File: src/rtl/regfile_writer.sv
// Write-side sequencer for the 32x64 register file: queues MEM/WB results,
// drains them through the single write port and forwards pending values.
module regfile_writer #(
    parameter int DATA_W = 64,
    parameter int DEPTH  = 2
) (
    input  logic              clk,
    input  logic              reset,
    input  logic              in_valid,
    output logic              in_ready,
    input  logic              in_regWrite,
    input  logic [4:0]        in_dest,
    input  logic              in_memToReg,
    input  logic [DATA_W-1:0] in_alu,
    input  logic [DATA_W-1:0] in_mem,
    input  logic              ext_wr_req,
    input  logic [4:0]        ext_wr_reg,
    input  logic [DATA_W-1:0] ext_wr_data,
    output logic              RegWrite,
    output logic [4:0]        WriteRegister,
    output logic [DATA_W-1:0] WriteData,
    input  logic [4:0]        ReadRegister1,
    input  logic [4:0]        ReadRegister2,
    input  logic [DATA_W-1:0] RfData1,
    input  logic [DATA_W-1:0] RfData2,
    output logic [DATA_W-1:0] FwdData1,
    output logic [DATA_W-1:0] FwdData2,
    output logic              pending
);

    localparam int AW = (DEPTH > 1) ? $clog2(DEPTH) : 1;

    logic [4:0]        qdest [DEPTH];
    logic [DATA_W-1:0] qdata [DEPTH];
    logic [AW-1:0]     head;
    logic [AW-1:0]     tail;
    logic [AW:0]       count;

    logic              empty;
    logic              full;
    logic              drain;
    logic              push;
    logic [DATA_W-1:0] in_data;

    assign empty    = (count == '0);
    assign full     = (count == (AW+1)'(DEPTH));
    assign drain    = ~reset & ~ext_wr_req & ~empty;
    assign in_ready = reset | ~full | drain;
    assign in_data  = in_memToReg ? in_mem : in_alu;
    assign pending  = ~reset & ~empty;

    // XZR targets and non-writing results complete the handshake only
    assign push = ~reset & in_valid & in_ready & in_regWrite
                & (in_dest != 5'd31);

    always_comb begin
        RegWrite      = 1'b0;
        WriteRegister = '0;
        WriteData     = '0;
        if (!reset) begin
            if (ext_wr_req) begin
                RegWrite      = (ext_wr_reg != 5'd31);
                WriteRegister = ext_wr_reg;
                WriteData     = ext_wr_data;
            end else if (!empty) begin
                RegWrite      = 1'b1;
                WriteRegister = qdest[head];
                WriteData     = qdata[head];
            end
        end
    end

    always_ff @(posedge clk) begin
        if (reset) begin
            head  <= '0;
            tail  <= '0;
            count <= '0;
        end else begin
            if (push)
                tail <= tail + 1'b1;
            if (drain)
                head <= head + 1'b1;
            if (push && !drain)
                count <= count + 1'b1;
            else if (!push && drain)
                count <= count - 1'b1;
        end
    end

    always_ff @(posedge clk) begin
        if (push) begin
            qdest[tail] <= in_dest;
            qdata[tail] <= in_data;
        end
    end

    logic [4:0]        rreg [2];
    logic [DATA_W-1:0] rdat [2];
    logic [DATA_W-1:0] fwd  [2];
    logic [AW-1:0]     idx;

    assign rreg[0]  = ReadRegister1;
    assign rreg[1]  = ReadRegister2;
    assign rdat[0]  = RfData1;
    assign rdat[1]  = RfData2;
    assign FwdData1 = fwd[0];
    assign FwdData2 = fwd[1];

    // Walk oldest to youngest so the youngest matching entry wins
    always_comb begin
        idx = head;
        for (int p = 0; p < 2; p++) begin
            fwd[p] = rdat[p];
            for (int i = 0; i < DEPTH; i++) begin
                idx = head + AW'(i);
                if (((AW+1)'(i) < count) && (qdest[idx] == rreg[p]))
                    fwd[p] = qdata[idx];
            end
            if (ext_wr_req && (ext_wr_reg == rreg[p]))
                fwd[p] = ext_wr_data;
            if (rreg[p] == 5'd31)
                fwd[p] = '0;
            if (reset)
                fwd[p] = rdat[p];
        end
    end

endmodule

File: config.mk
export PLATFORM = asap7
export DESIGN_NAME = regfile_writer
export DESIGN_NICKNAME = d
export VERILOG_FILES = /design/src/rtl/regfile_writer.sv
export SDC_FILE = /design/constraint.sdc
export NUM_CORES = 1
export LEC_CHECK = 0
export ABC_AREA = 1
export BUFFER_PORTS_ARGS = -buffer_cell BUFx2_ASAP7_75t_R
export CORE_MARGIN = 3
export CORE_UTILIZATION = 50
export CORNER = BC
export DETAILED_ROUTE_END_ITERATION = 6
export GPL_TIMING_DRIVEN = 0
export HOLD_SLACK_MARGIN = 6.0
export PLACE_DENSITY = 0.89
export SLEW_MARGIN = 20
export SYNTH_ARGS = -nofsm -noshare
export SYNTH_HDL_FRONTEND = slang
export SYNTH_SLANG_ARGS = --single-unit
File: constraint.sdc
# times in ps, capacitances in fF
create_clock -name clk -period 230 [get_ports clk]
set_input_delay 23 -clock clk [delete_from_list [all_inputs] [get_ports clk]]
set_output_delay 23 -clock clk [all_outputs]
set_load 0.5 [all_outputs]
==> reports/qor.yml, run 1 <==
status: "complete, but fails checks"
failing_checks: "negative setup slack"
leakage_nw: 254.2
fin_crit_ps: 350.9
floorplan.die.width_um: 29.22
vias_per_cell: 8.089
placeable_core_area_um2: 531.7
post-route-period-util_pct: 152.6
numPortBuffers: 533
route.antenna.remaining_nets: 0
achievable-frequency_ghz: 2.850
insertion_delay_ps: 61
worst_case_clock_buffer_depth: 2
routed-via-count: 29070
routed_wl_um: 11730
postLayoutCellArea_um2: 355.4
top_ff_cell_synth: "DFFHQNx1_ASAP7_75t_R"
final.setup_skew_ps: 5.451
clkSlewWorstSetupHoldPaths_ps: 11
global_route_total_usage_across_every_layer_pct: 15.35
power_density_nw_per_um2: 16410
initial_utilization_pct: 50.72
yosys.area.top_type_share_pct: 18.12
hpwlAfterDp_um: 8737
max-vdd-ir-drop_mv: 6.789
layout.cells.most_common: "BUFx2_ASAP7_75t_R"
antenna_cells: 0
m2Wirelength_um: 3179
startpoint_type_of_the_worst_setup_path: "flip-flop"
io-pin-count: 546
synth_warnings: 1
post-route-drc-count: 0
final_hold_violating_endpoints: 0
post-place-ws_ps: -61.19
finalWorstSetupSlack_ps: -120.9
dieArea_um2: 853.9
dr_wl_m3_um: 5216
critical_path_peak_fanout: 10
timing.setup.critical_path_class: "flip-flop to primary output"
setup_viol_count_final: 313
num-nets-final: 3759
synth_seq_cells: 143
layout-drive-gt1-share_pct: 39.08
synthesized_cell_area_um2: 269.6
post_drt_wl_per_cell_um: 3.265
r2r_setup_slack_ps: -26
whs_ps: 7.031
arrival_time_worst_endpoint_ps: 328
drt_first_pass_iters: 6
globalRouteOverflowTotal: 0
worst_ep_required_time_ps: 207
worst-slew-pin-transition_ps: 96.00
dieHeight_um: 29.22
clock_tree.htree_level_count: 4
area_growth_syn_to_layout_pct: 31.79
top_post_synthesis_cells_by_area: "OAI21x1_ASAP7_75t_R, DFFHQNx1_ASAP7_75t_R, AO21x1_ASAP7_75t_R, AOI21x1_ASAP7_75t_R, NAND2x1_ASAP7_75t_R"
synth_cell_type_count: 29
number_of_global_route_vias_before_repair: 25740
synth_sequential_area_ratio_pct: 15.46
min_path_type: "primary input to flip-flop"
grt_start_max_net_pins: 17
cts_tree: "built"
first_iter_violations: 530
asyncSetResetFlopFracSynth_pct: 0
m4_wl_post_dr_um: 2152
clockRootBuffer: "BUFx8_ASAP7_75t_R"
post_synth.cell_area_avg_um2: 0.1038
slew_headroom_pct: 70.00
numCtsBuffers: 17
finish.utilization_pct: 66.84
grt_setup_unrepaired: "yes"
endpoint_kind: "primary output"
netlist.top_cell.by_area: "OAI21x1_ASAP7_75t_R"
totalNegativeSetupSlack_ps: -19396
cts_sinks: 143
slew_violations: 0
most-common-layout-cells: "BUFx2_ASAP7_75t_R, OAI21x1_ASAP7_75t_R, AO21x1_ASAP7_75t_R"
grt_first_pass_wirelength_um: 16060
synthesis.nets: 2944
rows: 85
dpl_cell_area_um2: 313.5
max_cap_violations: 0
cells_after_synth: 2598
place_congestion: 0.6454
==> timing repair <==
action,in CTS,in global routing
cloned,24,15
pin swaps,32,51
setup endpoints to repair,273,330
endpoints found under the hold margin,133,0
hold buffers,179,0
gates resized for setup,293,130
setup buffers,34,14
==> synthesized netlist by cell type, types with 15 or more instances <==
cell	n
AND3x1_ASAP7_75t_R	83
AND2x2_ASAP7_75t_R	133
DFFHQNx1_ASAP7_75t_R	143
NAND2x1_ASAP7_75t_R	248
INVx1_ASAP7_75t_R	360
BUFx12f_ASAP7_75t_R	15
NOR2x1_ASAP7_75t_R	101
AOI21x1_ASAP7_75t_R	287
BUFx2_ASAP7_75t_R	158
AO32x1_ASAP7_75t_R	69
AO21x1_ASAP7_75t_R	400
OAI21x1_ASAP7_75t_R	419
BUFx3_ASAP7_75t_R	38
OA21x2_ASAP7_75t_R	64
==> worst paths after layout <==
| check | startpoint | to | cells past startpoint |
|---|---|---|---|
| max | flip-flop | FwdData1[29] | 13 |
| min | in_mem[24] | qdata[0][24] | 4 |
| max reg2reg | count[1] | qdata[1][36] | 9 |
| min reg2reg | qdata[1][19] | qdata[1][19] | 2 |
==> per-stage QoR <==
stage,cells,power (mW)
5_1_grt,3594,5.939
3_5_place_dp,3301,4.280
4_1_cts,3568,5.678
3_3_place_gp,3301,4.249
2_1_floorplan,2598,3.682
6_report,3594,5.831
==> cell type report <==
class | instances | area [um^2]
clock inverters | 8 | 0.6853
plain buffers | 232 | 27.45
flip-flops and latches | 143 | 41.82
clock buffers | 22 | 6.036
well taps | 170 | 4.957
inverters | 366 | 16.32
fillers | 2384 | 176.3
multi-input cells | 1858 | 191.3
repair buffers | 795 | 66.79
==> metal layers <==
metal	global-route usage [%]	share of wire, %
M2	28.80	27
M3	29.06	44
M4	8.487	18
M5	9.111	9.9
M6	0.01420	0.077
M7	0.2013	0.16
==> critical path: stages, from the launching register on <==
cell	delay, ps
DFFHQNx2_ASAP7_75t_R	51
BUFx6f_ASAP7_75t_R	21
BUFx12f_ASAP7_75t_R	18
NAND2x2_ASAP7_75t_R	13
NAND2x2_ASAP7_75t_R	11
NAND2x1_ASAP7_75t_R	10
AND3x1_ASAP7_75t_R	26
NAND2x2_ASAP7_75t_R	10
BUFx6f_ASAP7_75t_R	17
BUFx6f_ASAP7_75t_R	23
OAI21x1_ASAP7_75t_R	12
AOI21x1_ASAP7_75t_R	11
OAI21x1_ASAP7_75t_R	11
BUFx3_ASAP7_75t_R	14
==> cells by family (layout without fill, tap and decap cells) <==
family | Yosys count | count (layout) | synth area share (%)
AOI/OAI and AO/OA | 1239 | 1239 | 48.92
and+or+nand+nor | 602 | 603 | 20.65
buffers and inverters | 598 | 1423 | 14.01
DFF | 143 | 143 | 15.46
xor gates and xnor gates | 16 | 16 | 0.9517
==> flip-flops by register name, summed over array words and instances, names as in the netlist, named ones only <==
register  cells
qdata       128
qdest        10
count         2
head          1
tail          1
==> where the power goes <==
group | leakage [nW] | total (mW) | internal, mW | switching (mW)
registers | 23.0 | 1.52 | 1.31 | 0.215
logic | 225 | 3.09 | 1.41 | 1.68
clock network | 6.51 | 1.22 | 0.764 | 0.452
total | 254 | 5.83 | 3.48 | 2.35
No activity file was read; power rests on OpenSTA's default activity.
==> run 2, diff against run 1 <==
Settings changed: CORE_ASPECT_RATIO set to 0.75, PLACE_DENSITY 0.89 to 0.8.
==> reports/qor.yml, run 2 (synthesis results as in run 1) <==
totalNegativeSetupSlack_ps: -18341
total_power_mw: 6.146
drt_first_pass_iters: 4
endpoint_kind: "primary output"
reg.largest.list: "qdata: 128 flops, qdest: 10 flops, count: 2 flops"
crit_buf_inv: 5
num-nets-final: 3776
grt_first_pass_wirelength_um: 15930
fin_crit_ps: 345.2
route.antenna.remaining_nets: 0
clkSlewWorstSetupHoldPaths_ps: 12
number_of_global_route_vias_before_repair: 25740
antenna_cells: 0
timing.critical_path.cells: "INVx5, BUFx3, NOR2x1, OAI21x1, NAND2x1, NAND2x1, NOR3x2, BUFx6f, BUFx12f, AOI21x1, AOI21x1, OAI21x1, BUFx2"
status: "complete, but fails checks"
floorplan.die.width_um: 32.82
slew_headroom_pct: 67.76
worst_case_clock_buffer_depth: 2
placeable_core_area_um2: 527.9
max-vdd-ir-drop_mv: 9.638
timing.setup.critical_path_class: "flip-flop to primary output"
cts_tree: "built"
min_path_type: "primary input to flip-flop"
critical-path-slowest-cell: "DFFHQNx2_ASAP7_75t_R"
whs_ps: 8.208
hpwlAfterDp_um: 8981
finalWorstSetupSlack_ps: -115.2
critical-path-max-stage-delay_ps: 60
worst_ep_required_time_ps: 207
rows: 73
post-route-drc-count: 0
final.setup_skew_ps: 4.225
max_cap_violations: 0
layout.cells.most_common: "BUFx2_ASAP7_75t_R"
power_density_nw_per_um2: 17220
failing_checks: "negative setup slack"
routed-via-count: 28900
routed_wl_um: 11560
clock_tree.htree_level_count: 4
critical_path_peak_fanout: 10
global_route_total_usage_across_every_layer_pct: 15.19
post_drt_wl_per_cell_um: 3.189
grt_setup_unrepaired: "yes"
slew_violations: 0
leakage_nw: 253.3
setup_viol_count_final: 327
grt_start_max_net_pins: 17
layout-drive-gt1-share_pct: 39.59
place_congestion: 0.6557
globalRouteOverflowTotal: 0
initial_utilization_pct: 51.08
worst-slew-pin-transition_ps: 103.2
post-place-ws_ps: -64.98
achievable-frequency_ghz: 2.897
startpoint_type_of_the_worst_setup_path: "flip-flop"
vias_per_cell: 7.970
numCtsBuffers: 17
numPortBuffers: 533
area_growth_syn_to_layout_pct: 32.37
dieArea_um2: 856.8
final_hold_violating_endpoints: 0
io-pin-count: 546
largest_register_ffs: 128
post-route-period-util_pct: 150.1
arrival_time_worst_endpoint_ps: 322
cts_sinks: 143
first_iter_violations: 610
insertion_delay_ps: 61
most-common-layout-cells: "BUFx2_ASAP7_75t_R, OAI21x1_ASAP7_75t_R, AO21x1_ASAP7_75t_R"
dieHeight_um: 26.11
worst_path_dominant_cell_family: "buffers and inverters"
max_flop_register: "qdata"
clockRootBuffer: "BUFx8_ASAP7_75t_R"
==> run 2: cell count changes in the layout (fill, tap and decap cells not counted), moves of 5 or more <==
cell | previous run | this run
NAND2x2_ASAP7_75t_R | 22 | 27
BUFx3_ASAP7_75t_R | 183 | 115
BUFx12f_ASAP7_75t_R | 64 | 50
BUFx6f_ASAP7_75t_R | 52 | 68
BUFx2_ASAP7_75t_R | 712 | 795
NAND2x1_ASAP7_75t_R | 239 | 234
INVx5_ASAP7_75t_R | 2 | 7
==> run 2: timing repair <==
item                                    in CTS  in global routing
hold buffers                               195                  0
endpoints found under the setup margin     293                329
cloned                                       8                 15
setup buffers                               28                 34
resized for setup                           97                226
hold endpoints to repair                   138                  0
pin swaps                                   18                 10
==> run 2: worst paths after layout <==
check,start,to,slack [ps],cells past startpoint
worst max-delay path,head,FwdData2[15],-115,13
worst min register to register,qdata[1][20],qdata[1][20],48,2
worst min-delay path,in_mem[50],qdata[1][50],8,5
worst max register to register,count[1],qdata[1][23],-17,9
==> run 2: metrics by stage <==
stage | cell area, um^2 | instances | utilization (%)
finish | 356.9 | 3626 | 67.61
global route | 356.9 | 3626 | 67.61
CTS | 343.4 | 3577 | 65.06
detailed placement | 313.8 | 3314 | 59.45
global placement | 313.8 | 3314 | 59.45
floorplan | 269.7 | 2598 | -
==> run 2: cell type report <==
class / count / area, um^2
Buffer: 232 / 27.10
Clock inverter: 9 / 1.123
Fill cell: 2686 / 171.0
Sequential cell: 143 / 41.83
Multi-Input combinational cell: 1859 / 192.0
Clock buffer: 23 / 7.523
Timing Repair Buffer: 811 / 65.70
Inverter: 366 / 16.30
Tap cell: 183 / 5.336
==> run 2: tightest hold or removal path, cell delays in order <==
cell and delay, ps:
BUFx2_ASAP7_75t_R 10, AND2x2_ASAP7_75t_R 12, AO21x1_ASAP7_75t_R 14, AND3x1_ASAP7_75t_R 12, AO21x1_ASAP7_75t_R 12
==> run 2: per-layer routing <==
metal / vias up / wire, um / track usage, % / part of all wire, %
M7: - / 0 / 0 / 0
M6: 4 / 17 / 0 / 0.15
M5: 18 / 837 / 6.428 / 7.2
M4: 580 / 2241 / 9.949 / 19
M3: 3061 / 5022 / 28.17 / 43
M2: 14890 / 3444 / 30.20 / 30
M1: 10350 / - / - / -
==> run 2: power by group <==
part / total (mW) / internal, mW / switching (mW)
clock: 1.48 / 0.986 / 0.498
combinational: 3.14 / 1.44 / 1.70
sequential: 1.53 / 1.31 / 0.217
total: 6.15 / 3.74 / 2.41
==> run 3, diff against run 2 <==
Settings changed: CORE_UTILIZATION 50 to 45, PLACE_DENSITY 0.8 to 0.73.
==> reports/qor.yml, run 3 (synthesis results as in run 1) <==
io-pin-count: 546
worst_ep_required_time_ps: 207
global_route_total_usage_across_every_layer_pct: 13.71
vias_per_cell: 7.862
final_hold_violating_endpoints: 0
insertion_delay_ps: 60
worst_hold_startpoint: "in_mem[0]"
reg.largest.list: "qdata: 128 flops, qdest: 10 flops, count: 2 flops"
drt_first_pass_iters: 4
grt_first_pass_wirelength_um: 15670
layout-drive-gt1-share_pct: 37.42
startpoint_type_of_the_worst_setup_path: "flip-flop"
dieHeight_um: 27.20
floorplan.die.width_um: 34.27
max_cap_violations: 0
critical_path_peak_fanout: 10
rows: 77
clock_tree.htree_level_count: 4
num-nets-final: 3687
setup_viol_count_final: 274
post_drt_wl_per_cell_um: 3.134
dr_wl_m3_um: 4840
slew_headroom_pct: 62.27
slew_violations: 0
numCtsBuffers: 17
intPower_mw: 3.645
timing.setup.critical_path_class: "flip-flop to primary output"
initial_utilization_pct: 46.01
finalWorstSetupSlack_ps: -111.4
number_of_global_route_vias_before_repair: 25430
clockRootBuffer: "BUFx8_ASAP7_75t_R"
failing_checks: "negative setup slack"
min_delay_worst_endpoint: "qdata[0][0]"
m2Wirelength_um: 3330
arrival_time_worst_endpoint_ps: 318
min_path_type: "primary input to flip-flop"
post-route-period-util_pct: 148.5
numPortBuffers: 533
leakage_nw: 230.6
totalNegativeSetupSlack_ps: -18691
cts_sinks: 143
power.share.sequential_pct: 25.4
post-place-ws_ps: -62.42
routed-via-count: 27890
hpwlAfterDp_um: 8964
achievable-frequency_ghz: 2.929
power.share.switching_pct: 38.81
layout.cells.most_common: "BUFx2_ASAP7_75t_R"
grt_start_max_net_pins: 17
first_iter_violations: 406
m4_wl_post_dr_um: 1923
worst_r2r_endpoint: "qdata[1][35]"
status: "complete, but fails checks"
routed_wl_um: 11120
worst_case_clock_buffer_depth: 2
placeable_core_area_um2: 586.0
placed_cells_incl_taps: 3324
r2r_setup_slack_ps: -15
post-route-drc-count: 0
cts_tree: "built"
final.setup_skew_ps: 3.732
place_congestion: 0.6481
area_growth_syn_to_layout_pct: 27.21
route.antenna.remaining_nets: 0
most-common-layout-cells: "BUFx2_ASAP7_75t_R, OAI21x1_ASAP7_75t_R, AO21x1_ASAP7_75t_R"
worst_hold_path.num_cells: 4
max_flop_register: "qdata"
ff2ff_path_depth: 9
antenna_cells: 0
p_comb_share_pct: 49.7
largest_register_ffs: 128
dieArea_um2: 932.0
grt_setup_unrepaired: "yes"
clock_power_share_pct: 24.8
power_switching_mw: 2.312
clkSlewWorstSetupHoldPaths_ps: 12
globalRouteOverflowTotal: 0
fin_crit_ps: 341.4
r2r_start: "count[1]"
endpoint_kind: "primary output"
power_density_nw_per_um2: 17370
finish.cell_count_without_fillers: 3547
worst-slew-pin-transition_ps: 120.7
max-vdd-ir-drop_mv: 10.34
[run 3: cell count changes in the layout (fill, tap and decap cells not counted), sizes merged]
cell,change
NOR3,-1
INV,-3
BUF,-85
[run 3: what timing repair did]
| item | in CTS | in global routing |
|---|---|---|
| endpoints found under the hold margin | 124 | 0 |
| pin swaps | 31 | 5 |
| setup buffers | 23 | 3 |
| endpoints found under the setup margin | 271 | 329 |
| cloned | 12 | 1 |
| resized for setup | 161 | 59 |
| hold buffers | 152 | 0 |
[run 3: cell type report]
type	instances	area [um^2]
clock inverters	6	0.7582
flip-flops and latches	143	41.74
clock buffers	26	7.946
repair buffers	723	56.13
multi-input cells	1858	190.9
fillers	3116	243.0
inverters	366	16.29
plain buffers	232	23.62
well taps	193	5.628
[run 3: through the flow]
step / area, um^2 / hold WS, ps / total power [mW] / utilization, %
floorplan: 269.7 / 35.43 / 3.682 / -
global placement: 314.1 / 46.99 / 4.270 / 53.61
detailed placement: 314.1 / 47.23 / 4.303 / 53.61
CTS: 341.6 / 6.183 / 5.907 / 58.29
global route: 343.0 / 6.994 / 6.100 / 58.53
finish: 343.0 / 7.690 / 5.957 / 58.53
[run 3: worst max-delay path by stage]
| stage | startpoint | endpoint | slack (ps) | cells after the start |
|---|---|---|---|---|
| finish | head | FwdData1[38] | -111 | 14 |
| global route | head | FwdData1[17] | -119 | 14 |
| CTS | flip-flop | FwdData1[27] | -109 | 12 |
| detailed placement | qdest[1][0] | FwdData1[58] | -62 | 11 |
| global placement | head | FwdData1[17] | -62 | 12 |
| floorplan | head | FwdData1[10] | -11 | 11 |
[run 3: metal layers]
| layer | up-vias | part of all wire [%] | GRT usage [%] |
|---|---|---|---|
| M5 | 4 | 9.2 | 7.113 |
| M7 | - | 0 | 0 |
| M6 | 0 | 0.0090 | 0.01277 |
| M4 | 545 | 17 | 7.870 |
| M1 | 10170 | - | - |
| M2 | 14540 | 30 | 26.65 |
| M3 | 2634 | 44 | 25.86 |
[run 3: power by group through the flow]
stage                     clock [mW]  combinational [mW]  sequential [mW]
after floorplan                    0                2.17             1.51
after global placement             0                2.74             1.53
after detailed placement           0                2.77             1.53
after CTS                       1.49                2.91             1.51
after global routing            1.52                3.06             1.53
final                           1.48                2.96             1.51
[run 3: critical path, cell delays in order (launching register included)]
cell                  delay, ps
DFFHQNx2_ASAP7_75t_R         50
BUFx6f_ASAP7_75t_R           20
INVx6_ASAP7_75t_R             9
BUFx12f_ASAP7_75t_R          16
NOR2x2_ASAP7_75t_R           11
OAI21x1_ASAP7_75t_R          12
NAND2x1_ASAP7_75t_R          11
NAND2x2_ASAP7_75t_R          12
NOR3x2_ASAP7_75t_R           16
BUFx6f_ASAP7_75t_R           20
BUFx12f_ASAP7_75t_R          21
AOI21x1_ASAP7_75t_R          11
AOI21x1_ASAP7_75t_R          10
OAI21x1_ASAP7_75t_R          10
BUFx3_ASAP7_75t_R            13
